Note: the PDK is modified. The flow below ran on ASAP7 with modified .lib files, in which the cells' delays, pin capacitances and power were randomly rescaled. The results are therefore not those of the original ASAP7. The other PDK files (.lef, .gds, wire RC) are unchanged.

`config.mk`:
```
export PLATFORM = asap7
export DESIGN_NAME = lift_request_scheduler
export DESIGN_NICKNAME = d
export VERILOG_FILES = /design/src/rtl/lift_pkg.sv /design/src/rtl/lift_target_select.sv /design/src/rtl/lift_request_scheduler.sv
export SDC_FILE = /design/constraint.sdc
export NUM_CORES = 1
export LEC_CHECK = 0
export BC_NLDM_LIB_FILES = /design/modified/asap7sc7p5t_AO_RVT_FF_nldm_211120.lib /design/modified/asap7sc7p5t_INVBUF_RVT_FF_nldm_220122.lib /design/modified/asap7sc7p5t_OA_RVT_FF_nldm_211120.lib /design/modified/asap7sc7p5t_SIMPLE_RVT_FF_nldm_211120.lib /design/modified/asap7sc7p5t_SEQ_RVT_FF_nldm_220123.lib
export BUFFER_PORTS_ARGS = -buffer_cell BUFx4_ASAP7_75t_R
export CAP_MARGIN = 30
export CORE_MARGIN = 1
export CORE_UTILIZATION = 30
export CORNER = BC
export DETAILED_ROUTE_END_ITERATION = 8
export HOLD_SLACK_MARGIN = 15.0
export PLACE_DENSITY = 0.57
export SLEW_MARGIN = 40
export SYNTH_ARGS = -nofsm -noshare
export SYNTH_HDL_FRONTEND = slang
export SYNTH_HIERARCHICAL = 1
export SYNTH_MINIMUM_KEEP_SIZE = 0
export SYNTH_SLANG_ARGS = --single-unit
```
`constraint.sdc`:
```
# times in ps, capacitances in fF
create_clock -name Clock -period 921 [get_ports Clock]
set_input_delay 184.2 -clock Clock [delete_from_list [all_inputs] [get_ports Clock]]
set_output_delay 184.2 -clock Clock [all_outputs]
set_load 5 [all_outputs]
```
`src/rtl/lift_pkg.sv`:
```
// Shared lift definitions: hall-button bit layout, floor/direction mapping,
// motion Action encodings and scheduler states.
package lift_pkg;

  localparam int B1U = 0;
  localparam int B2U = 1;
  localparam int B3U = 2;
  localparam int B2D = 3;
  localparam int B3D = 4;
  localparam int B4D = 5;

  typedef enum logic [1:0] {
    ACT_UP    = 2'd0,
    ACT_DOWN  = 2'd1,
    ACT_STAY  = 2'd2,
    ACT_RESET = 2'd3
  } action_t;

  typedef enum logic [2:0] {
    S_INIT = 3'd0,
    S_IDLE = 3'd1,
    S_REQ  = 3'd2,
    S_MOVE = 3'd3,
    S_DOOR = 3'd4
  } state_t;

  // Floor that a hall button belongs to.
  function automatic logic [1:0] btn_floor(input int i);
    case (i)
      B1U:     return 2'd0;
      B2U:     return 2'd1;
      B3U:     return 2'd2;
      B2D:     return 2'd1;
      B3D:     return 2'd2;
      default: return 2'd3;
    endcase
  endfunction

  // One-hot button for (floor, dir); zero where no such button exists.
  function automatic logic [5:0] btn_mask(input logic [1:0] f, input logic d);
    logic [5:0] m;
    m = '0;
    case ({d, f})
      3'b000:  m[B1U] = 1'b1;
      3'b001:  m[B2U] = 1'b1;
      3'b010:  m[B3U] = 1'b1;
      3'b101:  m[B2D] = 1'b1;
      3'b110:  m[B3D] = 1'b1;
      3'b111:  m[B4D] = 1'b1;
      default: m = '0;
    endcase
    return m;
  endfunction

  function automatic logic [5:0] floor_mask(input logic [1:0] f);
    return btn_mask(f, 1'b0) | btn_mask(f, 1'b1);
  endfunction

endpackage

```
`src/rtl/lift_target_select.sv`:
```
// Combinational SCAN decision for one floor: which sides hold calls, whether
// the car should stop here, which bits that stop serves and the travel direction after it.
module lift_target_select
  import lift_pkg::*;
(
  input  logic [5:0] pending,
  input  logic [1:0] floor,
  input  logic       dir,
  output logic       above,
  output logic       below,
  output logic       stop_here,
  output logic       next_dir,
  output logic [5:0] clr_mask
);

  logic       beyond, opposite, rev;
  logic [5:0] same, opp;

  always_comb begin
    above = 1'b0;
    below = 1'b0;
    for (int i = 0; i < 6; i++) begin
      if (pending[i] && (btn_floor(i) > floor)) above = 1'b1;
      if (pending[i] && (btn_floor(i) < floor)) below = 1'b1;
    end
  end

  assign beyond   = dir ? below : above;
  assign opposite = dir ? above : below;
  assign same     = pending & btn_mask(floor, dir);
  assign opp      = pending & btn_mask(floor, ~dir);
  // Nothing further ahead: serve the opposite call here and turn round.
  assign rev       = !beyond && (|opp);
  assign stop_here = (|same) || rev;
  assign clr_mask  = same | (rev ? opp : 6'd0);
  assign next_dir  = rev ? ~dir : (beyond ? dir : (opposite ? ~dir : dir));

endmodule

```
`src/rtl/lift_request_scheduler.sv`:
```
// Directional (SCAN) scheduler for the 4-floor lift: sticky hall calls, one-floor
// step handshake, door dwell. Optional homing to floor 1 under LIFT_HOME_RETURN_EN.
module lift_request_scheduler
  import lift_pkg::*;
#(
  parameter int DWELL_CYCLES = 8,
  parameter int HOME_TIMEOUT = 64
) (
  input  logic       Clock,
  input  logic       Reset,
  input  logic [5:0] HallReq,
  input  logic       StepReady,
  input  logic       Arrive,
  output logic       StepValid,
  output logic       StepDir,
  output logic [1:0] Action,
  output logic [1:0] Floor,
  output logic       DoorOpen,
  output logic [5:0] Pending
);

  localparam int CW = $clog2(DWELL_CYCLES + 1);
  localparam logic [CW-1:0] DWELL_LAST = CW'(DWELL_CYCLES - 1);

  state_t        state, state_nxt;
  logic [1:0]    floor_q, floor_nxt, floor_eval;
  logic          dir, dir_nxt;
  logic [5:0]    pend, clr, here, door_clr;
  logic [CW-1:0] dwell, dwell_nxt;
  logic          above, below, stop_here, next_dir, at_term, idle_down;
  logic [5:0]    clr_mask;

`ifdef LIFT_HOME_RETURN_EN
  localparam int HW = $clog2(HOME_TIMEOUT + 1);
  localparam logic [HW-1:0] HOME_LAST = HW'(HOME_TIMEOUT - 1);
  logic [HW-1:0] home_cnt, home_cnt_nxt;
  logic          homing, homing_nxt;
`else
  if (HOME_TIMEOUT < 1) begin : g_home_timeout_unused
  end
`endif

  // While moving, evaluate the floor the car is about to reach.
  assign floor_eval = (state == S_MOVE) ? (dir ? floor_q - 2'd1 : floor_q + 2'd1) : floor_q;

  lift_target_select u_sel (
    .pending  (pend),
    .floor    (floor_eval),
    .dir      (dir),
    .above    (above),
    .below    (below),
    .stop_here(stop_here),
    .next_dir (next_dir),
    .clr_mask (clr_mask)
  );

  assign here     = pend & floor_mask(floor_q);
  assign at_term  = (floor_q == 2'd0) || (floor_q == 2'd3);
  assign door_clr = at_term ? here : (pend & btn_mask(floor_q, dir));
  // Nearer side from idle; ties go up. Only floor 1 can see a strictly nearer call below.
  assign idle_down = !above || ((floor_q == 2'd1) && below && !(|(pend & floor_mask(2'd2))));

  always_comb begin
    state_nxt = state;
    floor_nxt = floor_q;
    dir_nxt   = dir;
    clr       = '0;
    dwell_nxt = dwell;
    StepValid = 1'b0;
    DoorOpen  = 1'b0;
    Action    = ACT_STAY;
`ifdef LIFT_HOME_RETURN_EN
    home_cnt_nxt = '0;
    homing_nxt   = homing && !(|pend) && !(|HallReq);
`endif
    case (state)
      S_INIT: begin
        Action    = ACT_RESET;
        state_nxt = S_IDLE;
      end
      S_IDLE: begin
        if (|here) begin
          clr       = here;
          dwell_nxt = '0;
          state_nxt = S_DOOR;
        end else if (above || below) begin
          dir_nxt   = idle_down;
          state_nxt = S_REQ;
        end
`ifdef LIFT_HOME_RETURN_EN
        else if ((floor_q != 2'd0) && !(|HallReq)) begin
          if (home_cnt == HOME_LAST) begin
            dir_nxt    = 1'b1;
            homing_nxt = 1'b1;
            state_nxt  = S_REQ;
          end else begin
            home_cnt_nxt = home_cnt + HW'(1);
          end
        end
`endif
      end
      S_REQ: begin
        StepValid = 1'b1;
        Action    = dir ? ACT_DOWN : ACT_UP;
        if (StepReady) state_nxt = S_MOVE;
      end
      S_MOVE: begin
        Action = dir ? ACT_DOWN : ACT_UP;
        if (Arrive) begin
          floor_nxt = floor_eval;
          if (stop_here) begin
            clr       = clr_mask;
            dir_nxt   = next_dir;
            dwell_nxt = '0;
            state_nxt = S_DOOR;
          end else if (above || below) begin
            dir_nxt   = next_dir;
            state_nxt = S_REQ;
          end
`ifdef LIFT_HOME_RETURN_EN
          else if (homing && (floor_eval != 2'd0)) begin
            state_nxt = S_REQ;
          end
`endif
          else begin
            state_nxt = S_IDLE;
`ifdef LIFT_HOME_RETURN_EN
            homing_nxt = 1'b0;
`endif
          end
        end
      end
      S_DOOR: begin
        DoorOpen = 1'b1;
        if (|door_clr) begin
          clr       = door_clr;
          dwell_nxt = '0;
        end else if (dwell == DWELL_LAST) begin
          if (dir ? below : above) begin
            state_nxt = S_REQ;
          end else if (dir ? above : below) begin
            dir_nxt   = ~dir;
            state_nxt = S_REQ;
          end else begin
            state_nxt = S_IDLE;
          end
        end else begin
          dwell_nxt = dwell + CW'(1);
        end
      end
      default: begin
        Action    = ACT_RESET;
        state_nxt = S_INIT;
      end
    endcase
  end

  always_ff @(posedge Clock) begin
    if (Reset) begin
      state   <= S_INIT;
      floor_q <= 2'd0;
      dir     <= 1'b0;
      pend    <= '0;
      dwell   <= '0;
`ifdef LIFT_HOME_RETURN_EN
      home_cnt <= '0;
      homing   <= 1'b0;
`endif
    end else begin
      state   <= state_nxt;
      floor_q <= floor_nxt;
      dir     <= dir_nxt;
      pend    <= (pend | HallReq) & ~clr;
      dwell   <= dwell_nxt;
`ifdef LIFT_HOME_RETURN_EN
      home_cnt <= home_cnt_nxt;
      homing   <= homing_nxt;
`endif
    end
  end

  assign StepDir = dir;
  assign Floor   = floor_q;
  assign Pending = pend;

endmodule

```
`asap7_excerpts/config.mk`:
```
# Excerpt of asap7/config.mk
# A value set with ?= is a default, which the design's own settings replace.
export DONT_USE_CELLS          = *x1p*_ASAP7* *xp*_ASAP7*
export DONT_USE_CELLS          += SDF* ICG*
export MIN_ROUTING_LAYER       ?= M2
export MIN_CLK_ROUTING_LAYER   ?= M4
export MAX_ROUTING_LAYER       ?= M7
```
`asap7_excerpts/tech.lef`:
```
# Excerpt of asap7/lef/asap7_tech_1x_201209.lef
LAYER M2
  TYPE ROUTING ;
  DIRECTION HORIZONTAL ;
  WIDTH 0.018 ;
  PITCH 0.045 0.036 ;
END M2
LAYER M3
  TYPE ROUTING ;
  DIRECTION VERTICAL ;
  PITCH 0.036 ;
  WIDTH 0.018 ;
END M3
LAYER M4
  TYPE ROUTING ;
  DIRECTION HORIZONTAL ;
  PITCH 0.048 ;
  WIDTH 0.024 ;
END M4
LAYER M5
  TYPE ROUTING ;
  DIRECTION VERTICAL ;
  PITCH 0.048 ;
  WIDTH 0.024 ;
END M5
LAYER M6
  TYPE ROUTING ;
  DIRECTION HORIZONTAL ;
  PITCH 0.064 ;
  WIDTH 0.032 ;
END M6
LAYER M7
  TYPE ROUTING ;
  DIRECTION VERTICAL ;
  PITCH 0.064 ;
  WIDTH 0.032 ;
  TYPE ROUTING ;
  DIRECTION VERTICAL ;
END M7
# Excerpt of asap7/lef/asap7sc7p5t_28_R_1x_220121a.lef
SITE asap7sc7p5t
  CLASS CORE ;
  SIZE 0.054 BY 0.270 ;
END asap7sc7p5t
```
`asap7_excerpts/setRC.tcl`:
```
# Excerpt of asap7/setRC.tcl
# Resistance in kohm and capacitance in fF, per um of wire. Final timing uses extracted values instead.
set_layer_rc -layer M2 -resistance 4.62311E-02 -capacitance 1.84542E-01
set_layer_rc -layer M3 -resistance 3.63251E-02 -capacitance 1.53955E-01
set_layer_rc -layer M4 -resistance 2.03083E-02 -capacitance 1.89434E-01
set_layer_rc -layer M5 -resistance 1.93005E-02 -capacitance 1.71593E-01
set_layer_rc -layer M6 -resistance 1.18619E-02 -capacitance 1.76146E-01
set_layer_rc -layer M7 -resistance 1.25311E-02 -capacitance 1.47030E-01
set_wire_rc -signal -resistance 3.23151E-02 -capacitance 1.73323E-01
set_wire_rc -clock -resistance 5.13971E-02 -capacitance 1.44549E-01
```
`asap7_excerpts/modified/cells.lib`:
```
/* Modified .lib (not the original ASAP7 values) */
/* Excerpt of the modified library that the flow read. It holds, for a selection of cell families,
   the type with the most instances after synthesis of the first run. Some cells of the worst setup
   path after layout of the first run are included. Delay tables are given for some arcs of that
   path, cut to the rows and columns near its slews and loads. Of an arc's conditions, only those
   that set its delay on the path are kept. The other tables are samples, cut to their first index
   points. Units and nominal conditions, the same in each file, are given once. Everything else is
   left out. */
/* /design/modified/asap7sc7p5t_AO_RVT_FF_nldm_211120.lib (modified) */
library (asap7sc7p5t_AO_RVT_FF_nldm_211120) {
  delay_model : table_lookup;
  capacitive_load_unit (1,ff);
  leakage_power_unit : "1pW";
  time_unit : "1ps";
  voltage_unit : "1V";
  nom_voltage : 0.77;
  lu_table_template (delay_template_7x7_x1) {
    variable_1 : input_net_transition;
    variable_2 : total_output_net_capacitance;
  }
  power_lut_template (power_template_7x7_x1) {
    variable_1 : input_transition_time;
    variable_2 : total_output_net_capacitance;
  }
  cell (AO21x1_ASAP7_75t_R) {
    area : 0.08748;
    leakage_power () {
      value : 200.117;
    }
    pin (Y) {
      direction : output;
      function : "(A1 * A2) + (B)";
      timing () {
        related_pin : "A1";
        timing_sense : positive_unate;
        timing_type : combinational;
        cell_rise (delay_template_7x7_x1) {
          index_1 ("5, 10");
          index_2 ("0.72, 1.44, 2.88");
          values ( \
            "13.0438, 15.4501, 19.7602", \
            "13.9726, 16.3828, 20.6872" \
          );
        }
      }
      internal_power () {
        related_pin : "B";
        when : "(!A1 * !A2)";
        rise_power (power_template_7x7_x1) {
          index_1 ("5, 10, 20");
          index_2 ("0.72, 1.44");
          values ( \
            "0.122072, 0.127815", \
            "0.11621, 0.120936", \
            "0.112778, 0.117062" \
          );
        }
      }
    }
    pin (A1) {
      direction : input;
      capacitance : 0.694409;
      rise_capacitance : 0.694409;
      fall_capacitance : 0.684989;
    }
    pin (A2) {
      direction : input;
      capacitance : 0.710274;
      rise_capacitance : 0.710274;
      fall_capacitance : 0.710081;
    }
    pin (B) {
      direction : input;
      capacitance : 0.710599;
      rise_capacitance : 0.702036;
      fall_capacitance : 0.710599;
    }
  }
}
/* /design/modified/asap7sc7p5t_INVBUF_RVT_FF_nldm_220122.lib (modified) */
library (asap7sc7p5t_INVBUF_RVT_FF_nldm_211120) {
  lu_table_template (delay_template_7x7_x1) {
    variable_1 : input_net_transition;
    variable_2 : total_output_net_capacitance;
  }
  cell (BUFx2_ASAP7_75t_R) {
    area : 0.0729;
    leakage_power () {
      value : 142.645;
    }
    pin (Y) {
      direction : output;
      function : "A";
    }
    pin (A) {
      direction : input;
      capacitance : 0.652057;
      rise_capacitance : 0.652057;
      fall_capacitance : 0.651678;
    }
  }
  cell (BUFx4_ASAP7_75t_R) {
    area : 0.10206;
    pin (Y) {
      direction : output;
      function : "A";
      timing () {
        related_pin : "A";
        timing_sense : positive_unate;
        timing_type : combinational;
        cell_rise (delay_template_7x7_x1) {
          index_1 ("5, 10");
          index_2 ("2.88, 5.76");
          values ( \
            "15.4299, 17.7238", \
            "16.7639, 19.1127" \
          );
        }
      }
    }
    pin (A) {
      direction : input;
      capacitance : 0.657622;
      rise_capacitance : 0.657622;
      fall_capacitance : 0.657083;
    }
  }
  cell (INVx1_ASAP7_75t_R) {
    area : 0.04374;
    leakage_power () {
      value : 73.0603;
    }
    pin (Y) {
      direction : output;
      function : "!A";
      timing () {
        related_pin : "A";
        timing_sense : negative_unate;
        timing_type : combinational;
        cell_rise (delay_template_7x7_x1) {
          index_1 ("10, 20");
          index_2 ("1.44, 2.88, 5.76");
          values ( \
            "6.49158, 9.31527, 14.939", \
            "8.5504, 11.895, 17.5216" \
          );
        }
        cell_fall (delay_template_7x7_x1) {
          index_1 ("20, 40");
          index_2 ("5.76, 11.52, 23.04");
          values ( \
            "15.7244, 25.4822, 45.1665", \
            "20.1649, 30.2711, 49.9291" \
          );
        }
      }
    }
    pin (A) {
      direction : input;
      capacitance : 0.683716;
      rise_capacitance : 0.683678;
      fall_capacitance : 0.683716;
    }
  }
}
/* /design/modified/asap7sc7p5t_OA_RVT_FF_nldm_211120.lib (modified) */
library (asap7sc7p5t_OA_RVT_FF_nldm_211120) {
  lu_table_template (delay_template_7x7_x1) {
    variable_1 : input_net_transition;
    variable_2 : total_output_net_capacitance;
  }
  cell (OA211x2_ASAP7_75t_R) {
    area : 0.11664;
    leakage_power () {
      value : 191.174;
    }
    pin (Y) {
      direction : output;
      function : "(A1 * B * C) + (A2 * B * C)";
    }
    pin (A1) {
      direction : input;
      capacitance : 0.562813;
      rise_capacitance : 0.558105;
      fall_capacitance : 0.562813;
    }
    pin (A2) {
      direction : input;
      capacitance : 0.593236;
      rise_capacitance : 0.59287;
      fall_capacitance : 0.593236;
    }
    pin (B) {
      direction : input;
      capacitance : 0.454498;
      rise_capacitance : 0.454498;
      fall_capacitance : 0.447503;
    }
    pin (C) {
      direction : input;
      capacitance : 0.465151;
      rise_capacitance : 0.465151;
      fall_capacitance : 0.456708;
    }
  }
  cell (OA21x2_ASAP7_75t_R) {
    area : 0.10206;
    pin (Y) {
      direction : output;
      function : "(A1 * B) + (A2 * B)";
      timing () {
        related_pin : "A2";
        timing_sense : positive_unate;
        timing_type : combinational;
        cell_fall (delay_template_7x7_x1) {
          index_1 ("10, 20");
          index_2 ("1.44, 2.88");
          values ( \
            "22.4941, 25.4879", \
            "26.184, 29.1923" \
          );
        }
      }
      timing () {
        related_pin : "B";
        timing_sense : positive_unate;
        timing_type : combinational;
        when : "(A1 * !A2)";
        cell_rise (delay_template_7x7_x1) {
          index_1 ("5, 10, 20");
          index_2 ("1.44, 2.88, 5.76");
          values ( \
            "19.9513, 23.0889, 28.4747", \
            "21.0806, 24.2162, 29.6024", \
            "23.2859, 26.4171, 31.8076" \
          );
        }
      }
    }
    pin (A1) {
      direction : input;
      capacitance : 0.643091;
      rise_capacitance : 0.634525;
      fall_capacitance : 0.643091;
    }
    pin (A2) {
      direction : input;
      capacitance : 0.67443;
      rise_capacitance : 0.67443;
      fall_capacitance : 0.674358;
    }
    pin (B) {
      direction : input;
      capacitance : 0.661774;
      rise_capacitance : 0.661774;
      fall_capacitance : 0.654422;
    }
  }
}
/* /design/modified/asap7sc7p5t_SIMPLE_RVT_FF_nldm_211120.lib (modified) */
library (asap7sc7p5t_SIMPLE_RVT_FF_nldm_250407) {
  lu_table_template (delay_template_7x7) {
    variable_1 : input_net_transition;
    variable_2 : total_output_net_capacitance;
  }
  power_lut_template (power_template_7x7) {
    variable_1 : input_transition_time;
    variable_2 : total_output_net_capacitance;
  }
  cell (AND2x2_ASAP7_75t_R) {
    area : 0.08748;
    pin (Y) {
      direction : output;
      function : "(A * B)";
      timing () {
        related_pin : "B";
        timing_sense : positive_unate;
        timing_type : combinational;
        cell_fall (delay_template_7x7) {
          index_1 ("20, 40, 80");
          index_2 ("1.44, 2.88, 5.76");
          values ( \
            "12.2002, 13.6485, 16.145", \
            "15.3267, 16.8666, 19.4261", \
            "19.747, 21.4064, 24.0992" \
          );
        }
      }
    }
    pin (A) {
      direction : input;
      capacitance : 0.571182;
      rise_capacitance : 0.571182;
      fall_capacitance : 0.559778;
    }
    pin (B) {
      direction : input;
      capacitance : 0.582781;
      rise_capacitance : 0.5819;
      fall_capacitance : 0.582781;
    }
  }
  cell (AND3x1_ASAP7_75t_R) {
    area : 0.08748;
    cell_leakage_power : 85.7615;
    leakage_power () {
      value : 85.7615;
    }
    pin (Y) {
      direction : output;
      function : "(A * B * C)";
      internal_power () {
        related_pin : "C";
        rise_power (power_template_7x7) {
          index_1 ("5, 10");
          index_2 ("0.72, 1.44");
          values ( \
            "0.358504, 0.368239", \
            "0.347933, 0.357563" \
          );
        }
      }
    }
    pin (A) {
      direction : input;
      capacitance : 0.659855;
      rise_capacitance : 0.658946;
      fall_capacitance : 0.659855;
    }
    pin (B) {
      direction : input;
      capacitance : 0.618571;
      rise_capacitance : 0.618571;
      fall_capacitance : 0.607289;
    }
    pin (C) {
      direction : input;
      capacitance : 0.651871;
      rise_capacitance : 0.651871;
      fall_capacitance : 0.639813;
    }
  }
  cell (NAND2x1_ASAP7_75t_R) {
    area : 0.08748;
    cell_leakage_power : 97.8506;
    leakage_power () {
      value : 97.8506;
    }
    pin (Y) {
      direction : output;
      function : "(!A) + (!B)";
      timing () {
        related_pin : "A";
        timing_sense : negative_unate;
        timing_type : combinational;
        cell_rise (delay_template_7x7) {
          index_1 ("5, 10");
          index_2 ("0.72, 1.44, 2.88");
          values ( \
            "6.1264, 7.70819, 10.7829", \
            "7.42124, 9.01248, 12.1082" \
          );
        }
      }
    }
    pin (A) {
      direction : input;
      capacitance : 1.33794;
      rise_capacitance : 1.33794;
      fall_capacitance : 1.29618;
    }
    pin (B) {
      direction : input;
      capacitance : 1.33988;
      rise_capacitance : 1.33789;
      fall_capacitance : 1.33988;
    }
  }
  cell (NOR2x1_ASAP7_75t_R) {
    area : 0.08748;
    cell_leakage_power : 69.7268;
    leakage_power () {
      value : 69.7268;
    }
    pin (Y) {
      direction : output;
      function : "(!A * !B)";
      timing () {
        related_pin : "A";
        timing_sense : negative_unate;
        timing_type : combinational;
        cell_rise (delay_template_7x7) {
          index_1 ("5, 10, 20");
          index_2 ("0.72, 1.44");
          values ( \
            "7.34494, 9.38989", \
            "8.66425, 10.7745", \
            "10.3639, 12.8799" \
          );
        }
      }
    }
    pin (A) {
      direction : input;
      capacitance : 1.02407;
      rise_capacitance : 0.989585;
      fall_capacitance : 1.02407;
    }
    pin (B) {
      direction : input;
      capacitance : 1.03794;
      rise_capacitance : 1.03794;
      fall_capacitance : 1.0361;
    }
  }
  cell (OR3x1_ASAP7_75t_R) {
    area : 0.08748;
    cell_leakage_power : 133.236;
    leakage_power () {
      value : 133.236;
    }
    pin (Y) {
      direction : output;
      function : "(A) + (B) + (C)";
      timing () {
        related_pin : "A";
        timing_sense : positive_unate;
        timing_type : combinational;
        cell_rise (delay_template_7x7) {
          index_1 ("5, 10, 20");
          index_2 ("0.72, 1.44, 2.88");
          values ( \
            "6.69031, 8.08429, 10.6971", \
            "7.63277, 9.02852, 11.6463", \
            "8.92011, 10.336, 12.9896" \
          );
        }
      }
    }
    pin (A) {
      direction : input;
      capacitance : 0.928247;
      rise_capacitance : 0.928247;
      fall_capacitance : 0.926503;
    }
    pin (B) {
      direction : input;
      capacitance : 0.870726;
      rise_capacitance : 0.854073;
      fall_capacitance : 0.870726;
    }
    pin (C) {
      direction : input;
      capacitance : 0.917701;
      rise_capacitance : 0.899091;
      fall_capacitance : 0.917701;
    }
  }
  cell (XNOR2x2_ASAP7_75t_R) {
    area : 0.16038;
    cell_leakage_power : 274.77;
    leakage_power () {
      value : 274.77;
    }
    pin (Y) {
      direction : output;
      function : "(A * B) + (!A * !B)";
      timing () {
        related_pin : "A";
        timing_sense : non_unate;
        timing_type : combinational;
        cell_rise (delay_template_7x7) {
          index_1 ("5, 10, 20");
          index_2 ("1.44, 2.88");
          values ( \
            "13.8927, 15.4118", \
            "14.6668, 16.1895", \
            "16.0216, 17.5425" \
          );
        }
      }
    }
    pin (A) {
      direction : input;
      capacitance : 1.21211;
      rise_capacitance : 1.20493;
      fall_capacitance : 1.21211;
    }
    pin (B) {
      direction : input;
      capacitance : 1.13606;
      rise_capacitance : 1.13606;
      fall_capacitance : 1.0284;
    }
  }
}
/* /design/modified/asap7sc7p5t_SEQ_RVT_FF_nldm_220123.lib (modified) */
library (asap7sc7p5t_SEQ_RVT_FF_nldm_220123) {
  lu_table_template (delay_template_7x7) {
    variable_1 : input_net_transition;
    variable_2 : total_output_net_capacitance;
  }
  power_lut_template (passive_power_template_7x1) {
    variable_1 : input_transition_time;
  }
  cell (DFFHQNx1_ASAP7_75t_R) {
    area : 0.2916;
    leakage_power () {
      value : 260.708;
    }
    pin (QN) {
      direction : output;
      function : "IQN";
      timing () {
        related_pin : "CLK";
        timing_sense : non_unate;
        timing_type : rising_edge;
        cell_rise (delay_template_7x7) {
          index_1 ("20, 40, 80");
          index_2 ("1.44, 2.88, 5.76, 11.52");
          values ( \
            "34.2167, 38.7367, 46.3047, 59.549", \
            "37.2976, 41.816, 49.3831, 62.6272", \
            "41.3013, 45.8206, 53.3888, 66.6245" \
          );
        }
      }
    }
    pin (CLK) {
      direction : input;
      capacitance : 0.568991;
      rise_capacitance : 0.564019;
      fall_capacitance : 0.568991;
      internal_power () {
        when : "(!D * !QN)";
        fall_power (passive_power_template_7x1) {
          index_1 ("5, 10");
          values ( \
            "0.525555, 0.521313" \
          );
        }
      }
    }
    pin (D) {
      direction : input;
      capacitance : 0.677272;
      rise_capacitance : 0.677272;
      fall_capacitance : 0.674989;
    }
    ff (IQN,IQNN) {
      clocked_on : "CLK";
      next_state : "!D";
    }
  }
}
```
(results with the modified .lib)
# Cells and area after synthesis of the first run, for the excerpt's cell types

Instances and area:

| library cell                  | number | area (µm²) |
|---|---|---|
| INVx1                         | 27     | 1.181 |
| AO21x1                        | 20     | 1.750 |
| AND3x1                        | 17     | 1.487 |
| DFFHQNx1                      | 16     | 4.666 |
| AND2x2                        | 13     | 1.137 |
| OA211x2                       | 11     | 1.283 |
| NAND2x1                       | 10     | 0.875 |
| NOR2x1                        | 8      | 0.700 |
| OR3x1                         | 8      | 0.700 |
| OA21x2                        | 5      | 0.510 |
| BUFx2                         | 5      | 0.364 |
| XNOR2x2                       | 3      | 0.481 |
| types not in the excerpt (22) | 52     | 6.838 |
| total                         | 195    | 21.972 |

# Slew, load and delay along the final worst setup path of the first run

With extracted wires. A load is pins plus wire; the timer also models wire resistance, so a delay can differ from the table's value at that load.

Path kind: register to output
Launch clock arrival: 29.0 ps

Arc by arc:

| library cell | pins    | transitions | wire delay to the input (ps) | slew at the input (ps) | load capacitance (fF) | cell delay (ps) | arrival at the output (ps) |
|---|---|---|---|---|---|---|---|
| DFFHQNx1     | CLK->QN | rise->rise  | 0.0                          | 20.3                   | 4.89                  | 43.6            | 72.7 |
| INVx1        | A->Y    | rise->fall  | 0.7                          | 32.5                   | 7.87                  | 21.0            | 94.3 |
| AND2x2       | B->Y    | fall->fall  | 2.3                          | 35.4                   | 5.55                  | 18.2            | 114.8 |
| OA21x2       | A2->Y   | fall->fall  | 0.4                          | 12.1                   | 1.99                  | 24.3            | 139.5 |
| INVx1        | A->Y    | fall->rise  | 0.3                          | 11.9                   | 1.64                  | 7.3             | 147.0 |
| OA21x2       | B->Y    | rise->rise  | 0.1                          | 9.6                    | 0.76                  | 19.5            | 166.6 |
| BUFx4        | A->Y    | rise->rise  | 0.1                          | 8.9                    | 5.14                  | 18.1            | 184.8 |

Data arrival time: 185.2 ps
Data required time: 736.8 ps
Setup slack: 551.6 ps

(results with the modified .lib)
==> metrics.md, run 1 <==
| Metric | Value |
|---|---|
| Worst slew pin tran | `64.8 ps` |
| Place WS | `572 ps` |
| Via Count | `1808` |
| Crit-path slowest cell | `DFFHQNx1` |
| Layout area overhead | `15.1%` |
| Placed cell count | `268` |
| Final WL | `491 µm` |
| Maximum fanout along the worst path | `8` |
| Status | `complete, no violations` |
| Sequential Power Share | `0.213` |
| Placer Congestion | `0.536` |
| Leak | `27.1 nW` |
| Clock Latency Late Sink | `30 ps` |
| PwrDens | `6110 nW/µm²` |
| Initial DRC count | `30` |
| Post-synth top area cell | `DFFHQNx1` |
| Top cells by area, synth | `DFFHQNx1, AO21x1, AND3x1` |
| IR drop worst, VDD | `1.10 mV` |
| Reg-to-reg startpoint | `state[1]` |
| Tcrit/Tclk final | `0.401` |
| Unique masters post-synth | `34` |
| Port Buffers | `22` |
| Synth Flop Type | `DFFHQNx1` |
| Critical path class | `reg -> out` |
| Most frequent cells in the layout | `INVx1, BUFx4, AO21x1, AND3x1, DFFHQNx1` |
| Clock root cell | `BUFx2` |
| Cell count along the critical path | `6` |
| Pin count of the biggest net entering global routing | `13` |
| Post-route DRC | `0` |
| CTS tree | `built` |
| Net switching power figure | `78.6 µW` |
| DP HPWL | `383 µm` |
| Setup ws final | `552 ps` |
| Net Count, Synth | `205` |
| CP delay by family, top | `buffers and inverters` |
| Power share of the combinational group | `0.663` |
| RSZ-0062 raised after global routing | `no` |
| Fin util | `0.354` |
| Clock Sinks | `16` |
| Worst setup path end | `Action[0]` |
| Die height | `10.6 µm` |
| Post-synth ARST share | `0` |
| Antenna-violating nets left | `0` |
| Maximum Capacitance Violations | `0` |
| Hold buffer count at cts | `0` |
| Clock tree buffer depth | `2` |
| Nets@finish | `221` |
| Share of the synthesized area in the top cell type | `0.212` |
| Worst Path Arrival | `185 ps` |
| Pre-Repair DR Iteration Count | `3` |
| CP Cell Sequence | `INVx1 > AND2x2 > OA21x2 > INVx1 > OA21x2 > BUFx4` |
| Die Area | `111 µm²` |
| Ant diodes | `0` |
| Cells after Synth | `195` |
| Yosys Warn Count | `33` |
| Slew Viols, Final | `0` |
| Starting Density | `0.308` |
| Register area share after synthesis | `0.212` |
| Worst-path clk slew | `20 ps` |
| Switching share of power | `0.509` |
| Cts bufs inserted | `3` |
| Minimum clock period | `369 ps` |
| Hold Path Class | `reg -> reg` |
| Crit path from | `state[0]` |
| CP required | `737 ps` |
| Core Region | `71.4 µm²` |
| I/O pins | `23` |
| Setup Skew | `2.96 ps` |
| Slowest stage delay, CP | `44 ps` |
| Min-delay src | `dwell[3]` |
| DIE WIDTH | `10.6 µm` |
| Reg-to-reg critical path endpoint | `StepDir` |
| Int Pwr | `75.8 µW` |
| Final setup viols | `0` |
| Overall global routing resource usage | `0.0556` |
| Commonest non-fill, non-tap cell in the layout | `INVx1` |
| Post-Layout Cell Count | `272` |
| Fin Setup TNS | `0 ps` |
| WL/cell | `1.81 µm` |
| Avg Vias per Cell | `6.65` |
| Number of buffers and inverters on the critical path | `3` |
| #FFs+latches synth | `16` |
| Reg2Reg Depth | `13` |
| Number of global-route vias before repair | `1699` |
| F_max | `2.71 GHz` |
| PostCTS Resize Cnt | `0` |
| Rows | `31` |
| Startpoint Class | `flip-flop` |
| H-Tree Depth | `1` |
| Worst R2R Setup Slack | `569 ps` |
| First-pass GRT wire length | `795 µm` |
| Clk network pwr share | `0.124` |
| Final Hold Viols | `0` |
| Avg Cell Area, Syn | `0.113 µm²` |
| Crit end category | `output pin` |
| Slew HR | `0.798` |
| Total grt overflow | `0` |
| Share of post-route cells with drive strength above 1 | `0.343` |
| Postcts setup bufs | `0` |
| Syn Std Cell Area | `22.0 µm²` |
## area by class of cell
cell class	instances	area, µm²
clock buffer	4	0.394
fill	363	46.1
inverter	31	1.41
multi-input combinational	137	14.8
sequential	16	4.67
tap	62	1.81
timing repair buffer	22	2.25
## per-stage QoR
stage / total power, mW / cell area, µm² / hold slack, ps
after floorplan: 0.123 / 22.0 / 30.3
after global placement: 0.136 / 24.9 / 31.2
after detailed placement: 0.136 / 24.9 / 31.5
after CTS: 0.155 / 25.3 / 31.9
after global routing: 0.160 / 25.3 / 33.9
final: 0.154 / 25.3 / 31.5
## worst min-delay path, cell delays in order, from the launching register on
cell and delay (ps):
DFFHQNx1 30, INVx1 5, AND3x1 7
## cell usage after synthesis (2+ instances only)
cell,number
OR3x1,8
BUFx2,5
AOI21x1,2
AO32x1,4
XOR2x2,2
AND2x2,13
AND4x1,3
OA211x2,11
AO221x1,5
XNOR2x2,3
AOI22x1,2
OA21x2,5
AND3x1,17
OR2x2,3
AOI211x1,5
OR4x1,3
NAND2x1,10
DFFHQNx1,16
INVx1,27
BUFx3,2
OAI21x1,4
BUFx6f,4
INVx2,4
AO21x1,20
NOR2x1,8
## power groups by stage
stage          Sequential, mW  Combinational (mW)  Clock (mW)
3_5_place_dp           0.0333               0.102           0
4_1_cts                0.0327               0.102      0.0193
3_3_place_gp           0.0335               0.103           0
6_report               0.0328               0.102      0.0191
2_1_floorplan          0.0280              0.0946           0
5_1_grt                0.0332               0.107      0.0203
## per-layer routing
| layer | up-vias | global-route usage | routed length, µm |
|---|---|---|---|
| M7 | - | 0 | 0 |
| M6 | 0 | 0 | 0 |
| M5 | 0 | 0.0152 | 17 |
| M4 | 16 | 0.0194 | 32 |
| M3 | 83 | 0.110 | 236 |
| M2 | 986 | 0.125 | 204 |
| M1 | 723 | - | - |
## flip-flops by register name, summed over array words and instances, names as in the netlist
name and cells:
Floor 2, Pending 6, StepDir 1, dwell 4, state 3
## how the worst min path moves through the flow
stage	endpoint	slack [ps]	cells past startpoint
final	dwell[3]	32	2
after global placement	dwell[3]	31	2
after CTS	dwell[3]	32	2
after floorplan	dwell[3]	30	2
after detailed placement	dwell[3]	32	2
after global routing	dwell[3]	34	2
## kinds of logic (layout without fill, tap and decap cells)
group / count (synthesis) / after routing / share of synthesized area
AND/OR/NAND/NOR: 70 / 70 / 0.301
AO/OA/AOI/OAI: 62 / 62 / 0.334
buffers and inverters: 42 / 57 / 0.115
flip-flops: 16 / 16 / 0.212
XOR/XNOR: 5 / 5 / 0.0365
(Power assumes the default switching activity.)
==> inputs of run 2 (changes only) <==
==> constraint.sdc (replaced) <==
# times in ps, capacitances in fF
create_clock -name Clock -period 350 [get_ports Clock]
set_input_delay 70 -clock Clock [delete_from_list [all_inputs] [get_ports Clock]]
set_output_delay 70 -clock Clock [all_outputs]
set_load 5 [all_outputs]
(results with the modified .lib)
==> run 2 against run 1 <==
Effect of this change:
- die area stayed put
- via count is 1.2% higher
- cell area is 1.7% higher
- utilization is 0.61 points higher
- clock skew is 0.25 ps higher
- register-to-register slack worse by 530 ps
- first-iteration DRC count is 57% higher
- highest routed layer unchanged
==> metrics.md, run 2 (synthesis results as in run 1) <==
| Metric | Value |
|---|---|
| Placer Congestion | `0.543` |
| Startpoint Class | `flip-flop` |
| Hold Path Class | `reg -> reg` |
| PwrDens | `16200 nW/µm²` |
| RSZ-0062 raised after global routing | `no` |
| Register area | `4.67 µm²` |
| Core Region | `71.4 µm²` |
| DIE WIDTH | `10.6 µm` |
| Tcrit/Tclk final | `0.896` |
| Most frequent cells in the layout | `INVx1, BUFx4, AO21x1, AND3x1, DFFHQNx1` |
| Pre-Repair DR Iteration Count | `4` |
| Worst R2R Setup Slack | `36 ps` |
| Worst Path Arrival | `335 ps` |
| Reg-to-reg startpoint | `state[0]` |
| F_max | `3.19 GHz` |
| Commonest non-fill, non-tap cell in the layout | `INVx1` |
| Number of global-route vias before repair | `1740` |
| Postcts setup bufs | `0` |
| Overall power | `417 µW` |
| Slowest stage delay, CP | `43 ps` |
| CP Cell Sequence | `INVx1 > AND3x1 > AND2x2 > XNOR2x2 > INVx1 > OA211x2 > AOI211x1 > OA22x2 > AO21x1 > OA211x2 > AO21x1 > AND4x1 > AOI221x1` |
| Die Area | `111 µm²` |
| Minimum clock period | `314 ps` |
| Maximum Capacitance Violations | `0` |
| WL/cell | `1.78 µm` |
| Cts bufs inserted | `3` |
| Final WL | `492 µm` |
| Rows | `31` |
| Place WS | `36.4 ps` |
| Cell count along the critical path | `13` |
| Final Hold Viols | `0` |
| Status | `complete, no violations` |
| Final setup viols | `0` |
| Max reg flops | `6` |
| Clock root cell | `BUFx2` |
| Port Buffers | `22` |
| Post-route DRC | `0` |
| Die height | `10.6 µm` |
| Leak | `28.0 nW` |
| Post-Layout Cell Count | `277` |
| Layout area overhead | `17.1%` |
| CP required | `371 ps` |
| Number of buffers and inverters on the critical path | `2` |
| CP delay by family, top | `compound AO/OA/AOI/OAI gates` |
| H-Tree Depth | `1` |
| Setup Skew | `3.21 ps` |
| Pin count of the biggest net entering global routing | `13` |
| First-pass GRT wire length | `798 µm` |
| Slew Viols, Final | `0` |
| Antenna-violating nets left | `0` |
| Setup ws final | `36.3 ps` |
| Initial DRC count | `47` |
| Fin Setup TNS | `0 ps` |
| I/O pins | `23` |
| Reg-to-reg critical path endpoint | `StepDir` |
| Area of the multi-input gates | `14.8 µm²` |
| Ant diodes | `0` |
| Critical path class | `reg -> reg` |
| Crit-path slowest cell | `DFFHQNx1` |
| Clock tree buffer depth | `2` |
| Worst setup path end | `StepDir` |
| Avg Vias per Cell | `6.61` |
| Crit end category | `flip-flop` |
| FILL cells | `382` |
| CTS tree | `built` |
| Share of post-route cells with drive strength above 1 | `0.358` |
| Reg2Reg Depth | `13` |
| Overall global routing resource usage | `0.0557` |
| Clock Latency Late Sink | `30 ps` |
| Clock Sinks | `16` |
| Starting Density | `0.308` |
| Crit path from | `state[0]` |
| Total grt overflow | `0` |
| Worst Hold Slack | `31.6 ps` |
| IR drop worst, VDD | `3.11 mV` |
| Worst-path clk slew | `22 ps` |
| Slew HR | `0.817` |
| Via Count | `1830` |
| PostCTS Resize Cnt | `0` |
| Placed cell count | `273` |
| Hold buffer count at cts | `0` |
| Maximum fanout along the worst path | `10` |
| DP HPWL | `393 µm` |
| Worst slew pin tran | `58.4 ps` |
| Nets@finish | `226` |
## run 2: changes by cell type in the layout (fill, tap and decap cells not counted)
cell / previous run / this run
BUFx3: 0 / 5
## run 2: cell type report
cell class	instances	share of cell area
flip-flops and latches	16	0.181
repair buffers	27	0.104
inverters	31	0.0550
multi-input cells	137	0.574
clock buffers	4	0.0153
well taps	62	0.0703
## run 2: how the worst min path moves through the flow
| stage | from | endpoint | slack, ps | cells past startpoint |
|---|---|---|---|---|
| 2_1_floorplan | dwell[3] | dwell[3] | 30 | 2 |
| 3_3_place_gp | dwell[3] | dwell[3] | 31 | 2 |
| 3_5_place_dp | dwell[3] | dwell[3] | 31 | 2 |
| 4_1_cts | dwell[3] | dwell[3] | 32 | 2 |
| 5_1_grt | dwell[3] | dwell[3] | 33 | 2 |
| 6_report | dwell[3] | dwell[3] | 32 | 2 |
## run 2: stage by stage
step	area (µm²)	util
3_5_place_dp	25.3	0.355
2_1_floorplan	22.0	-
3_3_place_gp	25.3	0.355
5_1_grt	25.7	0.360
6_report	25.7	0.360
4_1_cts	25.7	0.360
## run 2: worst register-to-register path: stages, from the launching register on
cell and delay, ps:
DFFHQNx1 43, INVx1 10, AND3x1 24, AND2x2 13, XNOR2x2 22, INVx1 17
OA211x2 34, AOI211x1 12, OA22x2 35, AO21x1 20, OA211x2 33, AO21x1 23
AND4x1 10, AOI221x1 10
## run 2: power by group
part	internal, mW	total [mW]	switching [mW]
clock network	0.0240	0.0501	0.0261
registers	0.0623	0.0767	0.0144
logic	0.121	0.290	0.169
## run 2: routing by layer
metal  track usage  part of all wire  wire length, µm
M2           0.116              0.37              180
M3           0.121              0.52              256
M4          0.0183             0.085               42
M5          0.0118             0.024               12
M6               0                 0                0
M7               0                 0                0
==> inputs of run 3 (changes only) <==
==> constraint.sdc (replaced) <==
# times in ps, capacitances in fF
create_clock -name Clock -period 350 [get_ports Clock]
set_input_delay 0 -clock Clock [delete_from_list [all_inputs] [get_ports Clock]]
set_output_delay 0 -clock Clock [all_outputs]
set_load 5 [all_outputs]
(results with the modified .lib)
==> run 3 against run 2 <==
Effect of this change:
- critical path type unchanged
- highest routed layer unchanged
- sequential cell count unchanged
- critical endpoint unchanged
- cell count increased by 6.5%
- maximum frequency decreased by 0.93%
==> metrics.md, run 3 (synthesis results as in run 1) <==
| Metric | Value |
|---|---|
| Status | `complete, no violations` |
| Worst slew pin tran | `58.9 ps` |
| IR drop worst, VDD | `2.53 mV` |
| Final Hold Viols | `0` |
| Number of global-route vias before repair | `1831` |
| Ant diodes | `0` |
| Avg Vias per Cell | `6.59` |
| Initial DRC count | `72` |
| FILL cells | `392` |
| Worst-path clk slew | `19 ps` |
| Setup ws final | `33.3 ps` |
| Clock tree buffer depth | `2` |
| Slew HR | `0.816` |
| Port Buffers | `22` |
| Pre-Repair DR Iteration Count | `3` |
| Clock Sinks | `16` |
| I/O pins | `23` |
| Total grt overflow | `0` |
| Final WL | `514 µm` |
| Starting Density | `0.308` |
| Clock Latency Late Sink | `29 ps` |
| WL/cell | `1.74 µm` |
| Startpoint Class | `flip-flop` |
| Core Region | `71.4 µm²` |
| PostCTS Resize Cnt | `0` |
| Commonest non-fill, non-tap cell in the layout | `INVx1` |
| Postcts setup bufs | `0` |
| Minimum clock period | `317 ps` |
| Setup Skew | `2.34 ps` |
| Post-route DRC | `0` |
| Critical path class | `reg -> reg` |
| Hold Path Class | `in -> reg` |
| Die height | `10.6 µm` |
| DP HPWL | `393 µm` |
| Worst Path Arrival | `335 ps` |
| Crit-path slowest cell | `DFFHQNx1` |
| Overall global routing resource usage | `0.0579` |
| Pin count of the biggest net entering global routing | `13` |
| H-Tree Depth | `1` |
| CTS tree | `built` |
| First-pass GRT wire length | `830 µm` |
| Fin Setup TNS | `0 ps` |
| Rows | `31` |
| Nets@finish | `245` |
| Via Count | `1945` |
| Crit end category | `flip-flop` |
| F_max | `3.16 GHz` |
| Maximum Capacitance Violations | `0` |
| Slowest stage delay, CP | `42 ps` |
| Final setup viols | `0` |
| Max reg flops | `6` |
| Maximum fanout along the worst path | `10` |
| Place WS | `34.5 ps` |
| CP required | `368 ps` |
| Tcrit/Tclk final | `0.905` |
| Slew Viols, Final | `0` |
| Die Area | `111 µm²` |
| CP Cell Sequence | `INVx1 > AND3x1 > AND2x2 > XNOR2x2 > INVx1 > OA211x2 > AOI211x1 > OA22x2 > AO21x1 > OA211x2 > AO21x1 > AND4x1 > AOI221x1` |
| Most frequent cells in the layout | `INVx1, BUFx2, BUFx4, AO21x1, AND3x1` |
| Leak | `29.1 nW` |
| PwrDens | `15100 nW/µm²` |
| Share of post-route cells with drive strength above 1 | `0.408` |
| DIE WIDTH | `10.6 µm` |
| Cts bufs inserted | `3` |
| Clock root cell | `BUFx2` |
| RSZ-0062 raised after global routing | `no` |
| Layout area overhead | `22.6%` |
| Placer Congestion | `0.547` |
| Antenna-violating nets left | `0` |
[run 3: cell count changes in the layout (fill, tap and decap cells not counted), sizes merged]
cell	delta
BUF	+18
[run 3: through the flow]
stage / util / power (mW) / area [µm²] / hold WS [ps] / std cells
global route: 0.377 / 0.422 / 26.9 / 19.3 / 295
CTS: 0.377 / 0.409 / 26.9 / 18.8 / 295
global placement: 0.355 / 0.369 / 25.3 / 19.3 / 273
floorplan: - / 0.323 / 22.0 / 7.38 / 195
finish: 0.377 / 0.408 / 26.9 / 19.9 / 295
detailed placement: 0.355 / 0.368 / 25.3 / 19.4 / 273
[run 3: routing by layer]
metal / routed length [µm] / share of wire / vias up / track usage
M7: 0 / 0 / - / 0
M6: 0 / 0 / 0 / 0
M5: 14 / 0.027 / 0 / 0.0148
M4: 44 / 0.086 / 19 / 0.0212
M3: 255 / 0.50 / 109 / 0.118
M2: 199 / 0.39 / 1047 / 0.126
M1: - / - / 770 / -
[run 3: timing repair]
action                                  in CTS  in global routing
hold buffers                                19                  0
endpoints found under the hold margin       11                  0
endpoints found under the setup margin       0                  0
[run 3: path summary, 6_finish.rpt]
path | start | end | slack (ps) | cells after the start
setup / recovery | state[0] | StepDir | 33 | 13
hold / removal | Reset | dwell[3] | 20 | 5
setup reg to reg | state[0] | StepDir | 33 | 13
hold reg to reg | dwell[3] | dwell[3] | 32 | 2
[run 3: area by class of cell]
type / count / area (µm²) / area share
well taps: 62 / 1.81 / 0.0671
repair buffers: 46 / 4.07 / 0.151
clock buffers: 3 / 0.219 / 0.00812
multi-input cells: 137 / 14.8 / 0.548
flip-flops and latches: 16 / 4.67 / 0.173
inverters: 31 / 1.41 / 0.0525
[run 3: where the power goes]
| group | internal [mW] | total [mW] | switching [mW] |
|---|---|---|---|
| combinational | 0.125 | 0.296 | 0.171 |
| sequential | 0.0625 | 0.0768 | 0.0143 |
| clock | 0.0115 | 0.0352 | 0.0237 |
[run 3: critical path: cells and delay by family, from the launching register on]
kind,cells,cell delay (ps)
simple gates,3,46
flops,1,42
compound gates,7,166
xor+xnor,1,22
buf+inv,2,26
